File: config.mk
export PLATFORM = asap7
export DESIGN_NAME = gf180_ram_128x8_ctrl
export DESIGN_NICKNAME = d
export VERILOG_FILES = /design/src/rtl/gf180_ram_128x8_ctrl.sv
export SDC_FILE = /design/constraint.sdc
export NUM_CORES = 1
export LEC_CHECK = 0
export BUFFER_PORTS_ARGS = -buffer_cell BUFx2_ASAP7_75t_R
export CORE_UTILIZATION = 47
export CORNER = TC
export CTS_CLUSTER_DIAMETER = 30
export DETAILED_ROUTE_END_ITERATION = 6
export PLACE_DENSITY_LB_ADDON = 0.12
export SYNTH_ARGS = -nofsm -noshare
export SYNTH_HDL_FRONTEND = slang
export SYNTH_SLANG_ARGS = --single-unit
File: constraint.sdc
# times in ps, capacitances in fF
create_clock -name CLK -period 290 [get_ports CLK]
set_clock_uncertainty 10 [all_clocks]
set_input_delay 14.5 -clock CLK [delete_from_list [all_inputs] [get_ports CLK]]
set_output_delay 14.5 -clock CLK [all_outputs]
set_load 5 [all_outputs]
File: src/rtl/gf180_ram_128x8_ctrl.sv
// Initiator-side controller for the 128x8 GF180 SRAM macro: post-reset zero-fill,
// valid/ready request port, single-outstanding valid/ready read-response port.
module gf180_ram_128x8_ctrl #(
    parameter int unsigned ADDR_W     = 7,
    parameter int unsigned DATA_W     = 8,
    parameter bit          INIT_CLEAR = 1'b1
) (
    input  logic              CLK,
    input  logic              RST,
    output logic              init_done,
    input  logic              req_valid,
    output logic              req_ready,
    input  logic              req_we,
    input  logic [ADDR_W-1:0] req_addr,
    input  logic [DATA_W-1:0] req_wdata,
    input  logic [DATA_W-1:0] req_wmask,
    output logic              rsp_valid,
    input  logic              rsp_ready,
    output logic [DATA_W-1:0] rsp_rdata,
    output logic              sram_cen,
    output logic              sram_gwen,
    output logic [DATA_W-1:0] sram_wen,
    output logic [ADDR_W-1:0] sram_a,
    output logic [DATA_W-1:0] sram_d,
    input  logic [DATA_W-1:0] sram_q
);

    localparam int unsigned CNT_W = ADDR_W + 1;
    localparam logic [CNT_W-1:0] CNT_MAX = CNT_W'((2 ** ADDR_W) - 1);

    typedef enum logic [1:0] {
        ST_INIT    = 2'd0,
        ST_IDLE    = 2'd1,
        ST_RD_WAIT = 2'd2,
        ST_RSP     = 2'd3
    } state_e;

    localparam state_e ST_RESET = INIT_CLEAR ? ST_INIT : ST_IDLE;

    state_e            state_q, state_d;
    logic [CNT_W-1:0]  cnt_q, cnt_d;
    logic              init_done_q, init_done_d;
    logic              rsp_valid_q, rsp_valid_d;
    logic [DATA_W-1:0] rsp_rdata_q, rsp_rdata_d;
    logic              fire;

    // Request acceptance: only in IDLE, never while reset is held.
    always_comb begin
        req_ready = (state_q == ST_IDLE) && !RST;
        fire      = req_valid && req_ready;
    end

    // Next-state and registered-output computation.
    always_comb begin
        state_d     = state_q;
        cnt_d       = cnt_q;
        init_done_d = init_done_q;
        rsp_valid_d = rsp_valid_q;
        rsp_rdata_d = rsp_rdata_q;
        case (state_q)
            ST_INIT: begin
                // Counter stops at the last address; no second pass.
                if (cnt_q == CNT_MAX) begin
                    state_d     = ST_IDLE;
                    init_done_d = 1'b1;
                end else begin
                    cnt_d = cnt_q + CNT_W'(1);
                end
            end
            ST_IDLE: begin
                if (fire && !req_we) begin
                    state_d = ST_RD_WAIT;
                end
            end
            ST_RD_WAIT: begin
                // Macro Q is valid this cycle; capture it for the response.
                rsp_rdata_d = sram_q;
                rsp_valid_d = 1'b1;
                state_d     = ST_RSP;
            end
            ST_RSP: begin
                if (rsp_ready) begin
                    rsp_valid_d = 1'b0;
                    state_d     = ST_IDLE;
                end
            end
            default: begin
                state_d = ST_IDLE;
            end
        endcase
    end

    // State and output registers with asynchronous active-high clear.
    always_ff @(posedge CLK or posedge RST) begin
        if (RST) begin
            state_q     <= ST_RESET;
            cnt_q       <= '0;
            init_done_q <= !INIT_CLEAR;
            rsp_valid_q <= 1'b0;
            rsp_rdata_q <= '0;
        end else begin
            state_q     <= state_d;
            cnt_q       <= cnt_d;
            init_done_q <= init_done_d;
            rsp_valid_q <= rsp_valid_d;
            rsp_rdata_q <= rsp_rdata_d;
        end
    end

    // Macro pins follow the fill counter or the firing request in the same cycle.
    always_comb begin
        sram_cen  = 1'b1;
        sram_gwen = 1'b1;
        sram_wen  = '1;
        sram_a    = '0;
        sram_d    = '0;
        if (!RST) begin
            if (state_q == ST_INIT) begin
                sram_cen  = 1'b0;
                sram_gwen = 1'b0;
                sram_wen  = '0;
                sram_a    = cnt_q[ADDR_W-1:0];
            end else if (fire) begin
                sram_cen = 1'b0;
                sram_a   = req_addr;
                sram_d   = req_wdata;
                if (req_we) begin
                    sram_gwen = 1'b0;
                    sram_wen  = ~req_wmask;
                end
            end
        end
    end

    assign init_done = init_done_q;
    assign rsp_valid = rsp_valid_q;
    assign rsp_rdata = rsp_rdata_q;

endmodule

# Yosys cells after proc, flatten, opt, wreduce, memory -nomap -nowiden
# Index checks and enable logic that the tools add are counted.
[classes]
n_bitwise = 2
muxes = 23
n_addsub = 1
reduce_logical = 11
n_eq_ne = 7
[ops]
columns = ["op", "n"]
rows = [
  ["$mux W8", 7],
  ["$mux W7", 3],
  ["$add A8 B1 Y8 const B", 1],
  ["$eq A8 B7 Y1 const B", 1],
  ["$mux W1", 8],
  ["$not A8 Y8", 1],
  ["$pmux W2 S4", 1],
  ["$mux W2", 3],
  ["$reduce_and A2 Y1", 3],
  ["$eq A2 B2 Y1 const B", 2],
  ["$ne A2 B2 Y1 const B", 2],
  ["$logic_and A1 B1 Y1", 3],
  ["$reduce_and A3 Y1", 1],
  ["$eq A2 B1 Y1 const B", 1],
  ["$logic_not A1 Y1", 2],
  ["$logic_not A2 Y1", 1],
  ["$ne A2 B1 Y1 const B", 1],
  ["$pmux W1 S2", 1],
  ["$reduce_bool A2 Y1", 1],
  ["$not A1 Y1", 1],
]
[totals]
word_cells = 49
regBits = 20
out_inout_bits = 36
in_bits = 36

# Depth between registers and ports, before layout
# Gate-level depths: netlist of run 1.
[logic_depth]
ltp_word = 6
mapped_depth = 6

# Worst setup path before layout of run 1
# No wires, ideal clock.
[synth_path]
path_kind = "register to output"
startpoint = "register state_q[0]"
endpoint = "output port sram_a[5]"
path_stages_with_launch = 5
setup_slack_ps = 64.0
n_path_buf = 1
arrival_time_ps = 201.5
path_cell_list = "DFFASRHQNx1 -> INVx2 -> AND4x2 -> BUFx6f -> AO32x2"
[synth_between]
elab_chain_cells = 6
elab_cells_between_ends = 7
cone_classes = "eq/ne (1); mux (3); reduce/logical (3)"
[synth_lines]
columns = ["item", "line", "rtl"]
rows = [
  ["from (decl)", "40", "state_e state_q, state_d;"],
  ["from (signal assigned)", "102", "state_q <= state_d;"],
  ["$eq A2 B1 Y1", "49", "req_ready = (state_q == ST_IDLE) && !RST;"],
  ["$logic_and A1 B1 Y1", "49", ""],
  ["$logic_and A1 B1 Y1", "50", "fire = req_valid && req_ready;"],
  ["$mux W7", "123", "end else if (fire) begin"],
  ["$mux W7 *", "118", "if (state_q == ST_INIT) begin"],
  ["$mux W7 *", "117", "if (!RST) begin"],
  ["to (decl)", "23", "output logic [ADDR_W-1:0] sram_a,"],
]
# Mark *: on every way between the ends. The rest lies on a longest branch, timed or not.

# Final worst setup path of run 1
[layout_path]
startpoint = "register state_q[0]"
endpoint = "output port sram_d[7]"
[layout_between]
elab_chain_cells = 6
elab_cells_between_ends = 7
cone_classes = "eq/ne (1); mux (3); reduce/logical (3)"
[layout_lines]
columns = ["item", "line", "rtl"]
rows = [
  ["$eq A2 B1 Y1", "49", ""],
  ["$logic_and A1 B1 Y1", "49", ""],
  ["$logic_and A1 B1 Y1", "50", ""],
  ["$mux W8", "123", ""],
  ["$mux W8 *", "118", ""],
  ["$mux W8 *", "117", ""],
  ["to (decl)", "24", "output logic [DATA_W-1:0] sram_d,"],
]
# Marks and branches as above.

==> results.toml, run 1 <==
[run_status]
run_status = "completed"

[global_routing]
grt-ovfl-total = 0
grt_usage = 0.08062
grt_pass1_wl_microns = 698
grt_pass1_vias = 1626
grt_max_degree = 30

[timing]
fin_crit_sh = 0.9848
hold_viol_final = 0
rsz0062_at_grt = "yes"
setup_violations = 0
fmax_ghz = 3.501
finalMaxSlewViolations = 0
tightest_slew_ps = 78.63
layout_setup_ws_ps = 4.397
maxSlewHeadroom = 0.7543
timing.setup.tns_ps = 0
holdWs_ps = 4.409
layout_min_cycle_time_ps = 285.6

[drt]
wl_microns = 433
post_drt_via_cell_ratio = 5.690
wl_per_cell_microns = 1.493
dr.first_iter.drc_count = 28
num_vias = 1650
first_pass_iters = 2
postRouteAntennaNets = 0
drc = 0

[placement]
dpl.cell_count = 261
numPortBuffers = 71
pre_cts_ws_ps = 34.62
hpwl_microns = 336.7
place_area_sq_um = 24.67
place_congestion = 0.4990

[yosys]
synth.top_cell.area_share = 0.4245
syn_inst = 131
yosys_most_used_dff = "DFFASRHQNx1"
synth_top_cells_by_area = "DFFASRHQNx1 (42%), AO21x1 (7.8%), OA21x2 (7.4%), OAI21x1 (5.2%), AND2x2 (4.9%)"
ys_ff_latch = 20
yosys.area.top_type = "DFFASRHQNx1"
yosysUniqueCellTypes = 27
synth_commonest_cells = "DFFASRHQNx1 (20), INVx1 (20), AO21x1 (16), OA21x2 (13), AND2x2 (10)"
ys_seq_area_frac = 0.4245
yosys_warnings = 1
postSynthAreaPerCell_sq_um = 0.1363
netlist_area_sq_um = 17.86
synthArstFlopShare = 1.000

[finish]
final_area_sq_um = 27.13
final_util = 0.7486
antenna_cells = 0
final_cells = 290
area_growth_pct = 51.92
nets = 283
drive_above_1_share = 0.5528

[critical_path]
crit_required_ps = 266
endpoint_kind = "output pin"
critPathMaxStageDelay_ps = 79
cp_max_fo = 8
reg2regPathDepth = 5
r2r_slack_ps = 47
cp_cell_sequence = "INVx2, AND4x2, BUFx4f, AND2x2, BUFx2"
crit_type = "reg2out"
crit_cells = 5
cp-start-kind = "flop"
slowest_stage = "DFFASRHQNx1"
cp_top_family = "flip-flops"
crit_end = "sram_d[7]"
crit_start = "state_q[0]$_DFFE_PP0P_"
path_buf_inv = 3
critPathArrivalTime_ps = 261
r2r-start = "state_q[0]$_DFFE_PP0P_"
timing.rr.end = "cnt_q[6]$_DFFE_PP0P_"

[die]
boundaryPins = 72
die_area_sq_um = 66.65
die_x_microns = 8.164
initial_core_util = 0.4927
rows = 22
coreArea_sq_um = 36.25
fp.dieH_microns = 8.164

[clocking]
cts_root_buf = "BUFx2"
h-tree-depth = 1
cts_buffer_depth = 2
cts_tree = "done"
numCtsBuffers = 3
clk_latency_ps = 48
numClockSinks = 20
clk_pin_slew_ps = 38

[power_and_ir_drop]
leakage_nw = 21.41
power_uw = 509.0
peakVddDrop_mv = 5.592
power_density_nw_per_um2 = 18760

[worst_hold_path]
hold_start = "sram_q[7]"
min_path_type = "in2reg"

[job]
maxCapViolations = 0
==> worst register-to-register path: stages, from the launching register on <==
cell and delay, ps:
DFFASRHQNx1 79, BUFx3 28, AND2x4 32, NAND2x1 31, OR5x1 31, AND2x4 18
==> report_power, final <==
group	leakage, nW	internal (mW)	switching, mW
registers	3.47	0.126	0.0278
logic	17.7	0.136	0.180
clock network	0.281	0.0122	0.0264
==> worst min path at each step <==
stage                                     to  slack (ps)  cells past startpoint
detailed placement  rsp_rdata[0]$_DFFE_PP0P_          32                      2
CTS                 rsp_rdata[3]$_DFFE_PP0P_           4                      4
finish              rsp_rdata[7]$_DFFE_PP0P_           4                      4
global placement    rsp_rdata[5]$_DFFE_PP0P_          32                      2
global route        rsp_rdata[0]$_DFFE_PP0P_           2                      4
floorplan           rsp_rdata[0]$_DFFE_PP0P_          15                      1
==> kinds of logic after synthesis <==
kind of cell,synth area share
other,0.002449
DFF,0.4245
and+or+nand+nor,0.1918
xor gates and xnor gates,0.01959
buffers and inverters,0.09714
AOI/OAI and AO/OA,0.2645
==> final cells by class <==
| class | instances | area, sq um |
|---|---|---|
| fillers | 191 | 9.113 |
| multi-input cells | 81 | 8.515 |
| repair buffers | 99 | 7.596 |
| flip-flops and latches | 20 | 7.582 |
| well taps | 44 | 1.283 |
| inverters | 22 | 0.9914 |
| tie cells | 20 | 0.8748 |
| clock buffers | 3 | 0.2187 |
| clock inverters | 1 | 0.07290 |
==> flip-flops by register name, indices dropped and copies added, names as in the netlist <==
signal and count:
cnt_q 8, init_done 1, rsp_rdata 8, rsp_valid 1, state_q 2
==> routing by layer <==
metal  vias up  wire, microns  global-route usage
M1         646              -                   -
M2         853            151              0.1635
M3         113            207              0.1597
M4          38             42             0.03158
M5           0             31             0.04288
M6           0              0                   0
M7           -              0                   0
==> timing repair <==
action,4_1_cts,5_1_grt
setup buffers,3,1
hold buffers,21,0
endpoints found under the hold margin,31,0
resized for setup,3,10
endpoints found under the setup margin,24,15
cloned,0,1
pin swaps,1,7
==> cell usage in the layout, fill, tap and decap left out, types with 6 or more instances in the layout <==
cell type / n
NAND2x1: 6
AND2x2: 10
OA21x2: 13
BUFx2: 88
AO32x1: 6
OAI21x1: 8
BUFx3: 10
TIEHIx1: 20
INVx1: 20
AO21x1: 16
DFFASRHQNx1: 20
Note: power is estimated with default switching activity, not from simulation.
==> inputs of run 2 (changes only) <==
- BUFFER_PORTS_ARGS: -buffer_cell BUFx2_ASAP7_75t_R -> -buffer_cell BUFx4_ASAP7_75t_R
- CORE_ASPECT_RATIO: not set -> 1.75
- CTS_CLUSTER_SIZE: not set -> 10
==> results.toml, run 2 (synthesized netlist as in run 1, its figures left out) <==
[drt]
drc = 0
wl_per_cell_microns = 1.592
wl_microns = 484
num_vias = 1651
wl_m4_microns = 57
first_pass_iters = 2
dr.first_iter.drc_count = 27
postRouteAntennaNets = 0
wl_m2_microns = 155
wl_m3_microns = 246
post_drt_via_cell_ratio = 5.431

[critical_path]
crit_type = "reg2out"
critPathArrivalTime_ps = 257
cp-start-kind = "flop"
cp_max_fo = 9
endpoint_kind = "output pin"
crit_required_ps = 266

[die]
boundaryPins = 72
coreArea_sq_um = 35.94
die_area_sq_um = 67.61
die_x_microns = 6.659
rows = 29
initial_core_util = 0.4969
fp.dieH_microns = 10.15

[timing]
hold_viol_final = 0
maxSlewHeadroom = 0.7501
fin_crit_sh = 0.9708
layout_setup_ws_ps = 8.469
setup_violations = 0
fmax_ghz = 3.552
timing.setup.tns_ps = 0
layout_min_cycle_time_ps = 281.5
finalMaxSlewViolations = 0
tightest_slew_ps = 79.98
rsz0062_at_grt = "no"

[clocking]
h-tree-depth = 1
cts_buffer_depth = 2
cts_root_buf = "BUFx2"
clk_latency_ps = 46
numClockSinks = 20
cts_tree = "done"
numCtsBuffers = 3
clk_pin_slew_ps = 34

[power_and_ir_drop]
leakage_nw = 25.82
power_uw = 555.1
power_density_nw_per_um2 = 18660
peakVddDrop_mv = 6.860

[placement]
pre_cts_ws_ps = 33.59
place_area_sq_um = 27.15
hpwl_microns = 380.6
place_congestion = 0.5159
numPortBuffers = 71

[global_routing]
grt_usage = 0.08645
grt_pass1_wl_microns = 752
grt_pass1_vias = 1673
grt-ovfl-total = 0
grt_max_degree = 29

[job]
maxCapViolations = 0

[worst_hold_path]
min_path_type = "in2async"

[finish]
final_area_sq_um = 29.74
drive_above_1_share = 0.5528
area_growth_pct = 66.54
final_cell_mix = "BUFx4 (67), BUFx2 (22), INVx1 (20), DFFASRHQNx1 (20), TIEHIx1 (20)"
n_fill_cell = 179
nets = 283
antenna_cells = 0
layout_commonest_cell = "BUFx4"

[run_status]
run_status = "completed"
==> run 2: path summary, 6_finish.rpt <==
kind                                        start                      to  slack [ps]  cells after the start
setup reg to reg           state_q[1]$_DFFE_PP0P_    cnt_q[6]$_DFFE_PP0P_          46                      5
max in group asynchronous                     RST    cnt_q[5]$_DFFE_PP0P_         238                      3
hold reg to reg              cnt_q[7]$_DFFE_PP0P_    cnt_q[7]$_DFFE_PP0P_          54                      1
setup / recovery           state_q[0]$_DFFE_PP0P_             sram_wen[2]           8                      5
min in group CLK                           req_we  state_q[1]$_DFFE_PP0P_           8                      5
hold / removal                                RST  state_q[1]$_DFFE_PP0P_         0.3                      3
==> run 2: metal layers <==
| metal | track usage | up-vias | part of all wire |
|---|---|---|---|
| M7 | 0 | - | 0 |
| M6 | 0 | 0 | 0 |
| M5 | 0.03614 | 0 | 0.052 |
| M4 | 0.03007 | 20 | 0.12 |
| M3 | 0.1945 | 130 | 0.51 |
| M2 | 0.1570 | 856 | 0.32 |
| M1 | - | 645 | - |
==> run 2: power breakdown <==
part	total [mW]	internal, mW	switching (mW)	leakage, nW
Sequential	0.153	0.126	0.0268	3.47
Clock	0.0472	0.0222	0.0249	0.443
Combinational	0.355	0.169	0.187	21.9
==> run 2: area by class of cell <==
type	count	area [sq um]	share of cell area
tap	58	1.691	0.05686
inverter	22	0.9914	0.03333
clock buffer	4	0.3937	0.01324
timing repair buffer	99	9.594	0.3225
tie	20	0.8748	0.02941
multi-input combinational	81	8.617	0.2897
sequential	20	7.582	0.2549
==> run 2: metrics by stage <==
stage / hold slack (ps) / utilization / std cells
2_1_floorplan: 15.17 / - / 150
3_3_place_gp: 39.06 / 0.7554 / 275
3_5_place_dp: 39.40 / 0.7554 / 275
4_1_cts: 0.04010 / 0.8150 / 301
5_1_grt: 2.238 / 0.8276 / 304
6_report: 0.3416 / 0.8276 / 304
==> run 2: worst max-delay path: stages, from the launching register on <==
cell and delay (ps):
DFFASRHQNx1 74, BUFx3 28, AO21x1 24, AND3x4 39, OAI21x1 11, BUFx4 32
==> run 2: timing repair <==
item / in CTS / in global routing
setup endpoints to repair: 21 / 22
pin swaps: 1 / 1
gates cloned: 1 / 0
endpoints found under the hold margin: 11 / 2
hold buffers: 17 / 2
setup buffers: 4 / 1
resized for setup: 2 / 7
==> inputs of run 3 (changes only) <==
- BUFFER_PORTS_ARGS: -buffer_cell BUFx4_ASAP7_75t_R -> -buffer_cell BUFx2_ASAP7_75t_R
==> results.toml, run 3 (synthesized netlist as in run 1, its figures left out) <==
[placement]
place_area_sq_um = 24.99
hpwl_microns = 359.4
numPortBuffers = 71
place_congestion = 0.5642
pre_cts_ws_ps = 26.35
dpl.cell_count = 274

[timing]
maxSlewHeadroom = 0.7693
layout_setup_ws_ps = 4.093
layout_min_cycle_time_ps = 285.9
tightest_slew_ps = 73.83
fmax_ghz = 3.498
hold_viol_final = 0
finalMaxSlewViolations = 0
setup_violations = 0
fin_crit_sh = 0.9859

[critical_path]
r2r_slack_ps = 37
r2r-start = "state_q[1]$_DFFE_PP0P_"
endpoint_kind = "output pin"
reg2regPathDepth = 5
cp_cell_sequence = "INVx2, AND4x2, BUFx6f, AO32x1, BUFx2"
crit_required_ps = 266
slowest_stage = "DFFASRHQNx1"
crit_end = "sram_a[4]"
crit_start = "state_q[0]$_DFFE_PP0P_"
timing.rr.end = "rsp_rdata[1]$_DFFE_PP0P_"
critPathArrivalTime_ps = 261
critPathMaxStageDelay_ps = 76
cp-start-kind = "flop"
cp_max_fo = 16
cp_top_family = "flip-flops"
path_buf_inv = 3
crit_cells = 5
crit_type = "reg2out"

[finish]
final_area_sq_um = 27.82
area_growth_pct = 55.76
final_cell_mix = "BUFx2 (96), INVx1 (20), DFFASRHQNx1 (20), TIEHIx1 (20), AO21x1 (16)"
antenna_cells = 0
layout_commonest_cell = "BUFx2"
nets = 288
final_util = 0.7740
drive_above_1_share = 0.5600
final_cells = 308

[drt]
drc = 0
wl_per_cell_microns = 1.523
first_pass_iters = 2
wl_m3_microns = 233
post_drt_via_cell_ratio = 5.539
wl_m4_microns = 67
dr.first_iter.drc_count = 34
num_vias = 1706
postRouteAntennaNets = 0
wl_microns = 469
wl_m2_microns = 151

[power_and_ir_drop]
peakVddDrop_mv = 6.773
leakage_nw = 21.49
power_density_nw_per_um2 = 18690

[die]
fp.dieH_microns = 10.15
coreArea_sq_um = 35.94
die_x_microns = 6.659
boundaryPins = 72
rows = 29
die_area_sq_um = 67.61
initial_core_util = 0.4969

[worst_hold_path]
hold_start = "sram_q[3]"
min_path_type = "in2reg"

[clocking]
numClockSinks = 20
cts_root_buf = "BUFx2"
h-tree-depth = 1
clk_latency_ps = 46
numCtsBuffers = 3
cts_tree = "done"
clk_pin_slew_ps = 33
cts_buffer_depth = 2

[global_routing]
grt-ovfl-total = 0
grt_pass1_vias = 1655
grt_usage = 0.08239
grt_pass1_wl_microns = 726
grt_max_degree = 25

[run_status]
run_status = "completed"

[job]
maxCapViolations = 0
[run 3: changes by cell type in the layout (fill, tap and decap cells not counted)]
cell and change:
AND3x2 +1, BUFx3 +1, BUFx4f -4, AND3x4 -1, BUFx8 -1, BUFx4 -67
AND2x6 +1, BUFx2 +74
[run 3: power breakdown]
group	total (mW)	switching [mW]	internal (mW)	leakage [nW]
registers	0.155	0.0289	0.126	3.47
logic	0.331	0.185	0.146	17.8
clock network	0.0343	0.0235	0.0108	0.205
[run 3: area by class of cell]
| cell class | count | area [sq um] |
|---|---|---|
| fillers | 205 | 8.121 |
| well taps | 58 | 1.691 |
| repair buffers | 103 | 7.771 |
| clock buffers | 3 | 0.2187 |
| inverters | 22 | 0.9914 |
| flip-flops and latches | 20 | 7.582 |
| multi-input cells | 82 | 8.690 |
| tie cells | 20 | 0.8748 |
[run 3: how the worst min path moves through the flow]
stage                     slack [ps]                        to  cells after the start
after global routing               8  rsp_rdata[3]$_DFFE_PP0P_                      4
after detailed placement          18  rsp_rdata[2]$_DFFE_PP0P_                      2
after CTS                          9  rsp_rdata[6]$_DFFE_PP0P_                      4
final                              9  rsp_rdata[3]$_DFFE_PP0P_                      4
after global placement            17  rsp_rdata[2]$_DFFE_PP0P_                      2
after floorplan                   15  rsp_rdata[0]$_DFFE_PP0P_                      1
[run 3: repair_timing]
action                                 4_1_cts  5_1_grt
setup endpoints to repair                   24       16
gates cloned                                 0        1
pin swaps                                    1        0
hold buffers                                23        0
setup buffers                                3        4
endpoints found under the hold margin       15        0
gates resized for setup                      1        2
[run 3: metrics by stage]
| step | hold slack, ps | power (mW) | setup TNS, ps |
|---|---|---|---|
| floorplan | 15.17 | 0.3978 | 0 |
| global placement | 17.39 | 0.4508 | 0 |
| detailed placement | 18.17 | 0.4553 | 0 |
| CTS | 9.169 | 0.5024 | 0 |
| global route | 7.853 | 0.5354 | -4.037 |
| finish | 8.937 | 0.5200 | 0 |
[run 3: metal layers]
metal  vias up  track usage  share of wire
M4          20      0.03455           0.14
M7           -            0              0
M3         133       0.1805           0.50
M2         898       0.1551           0.32
M5           0      0.02928          0.036
M6           0            0              0
M1         655            -              -
[run 3: worst register-to-register path, stage delays in order (launching register included)]
cell,delay (ps)
DFFASRHQNx1,79
BUFx3,31
BUFx3,20
INVx2,16
NAND2x1,47
OA21x2,36
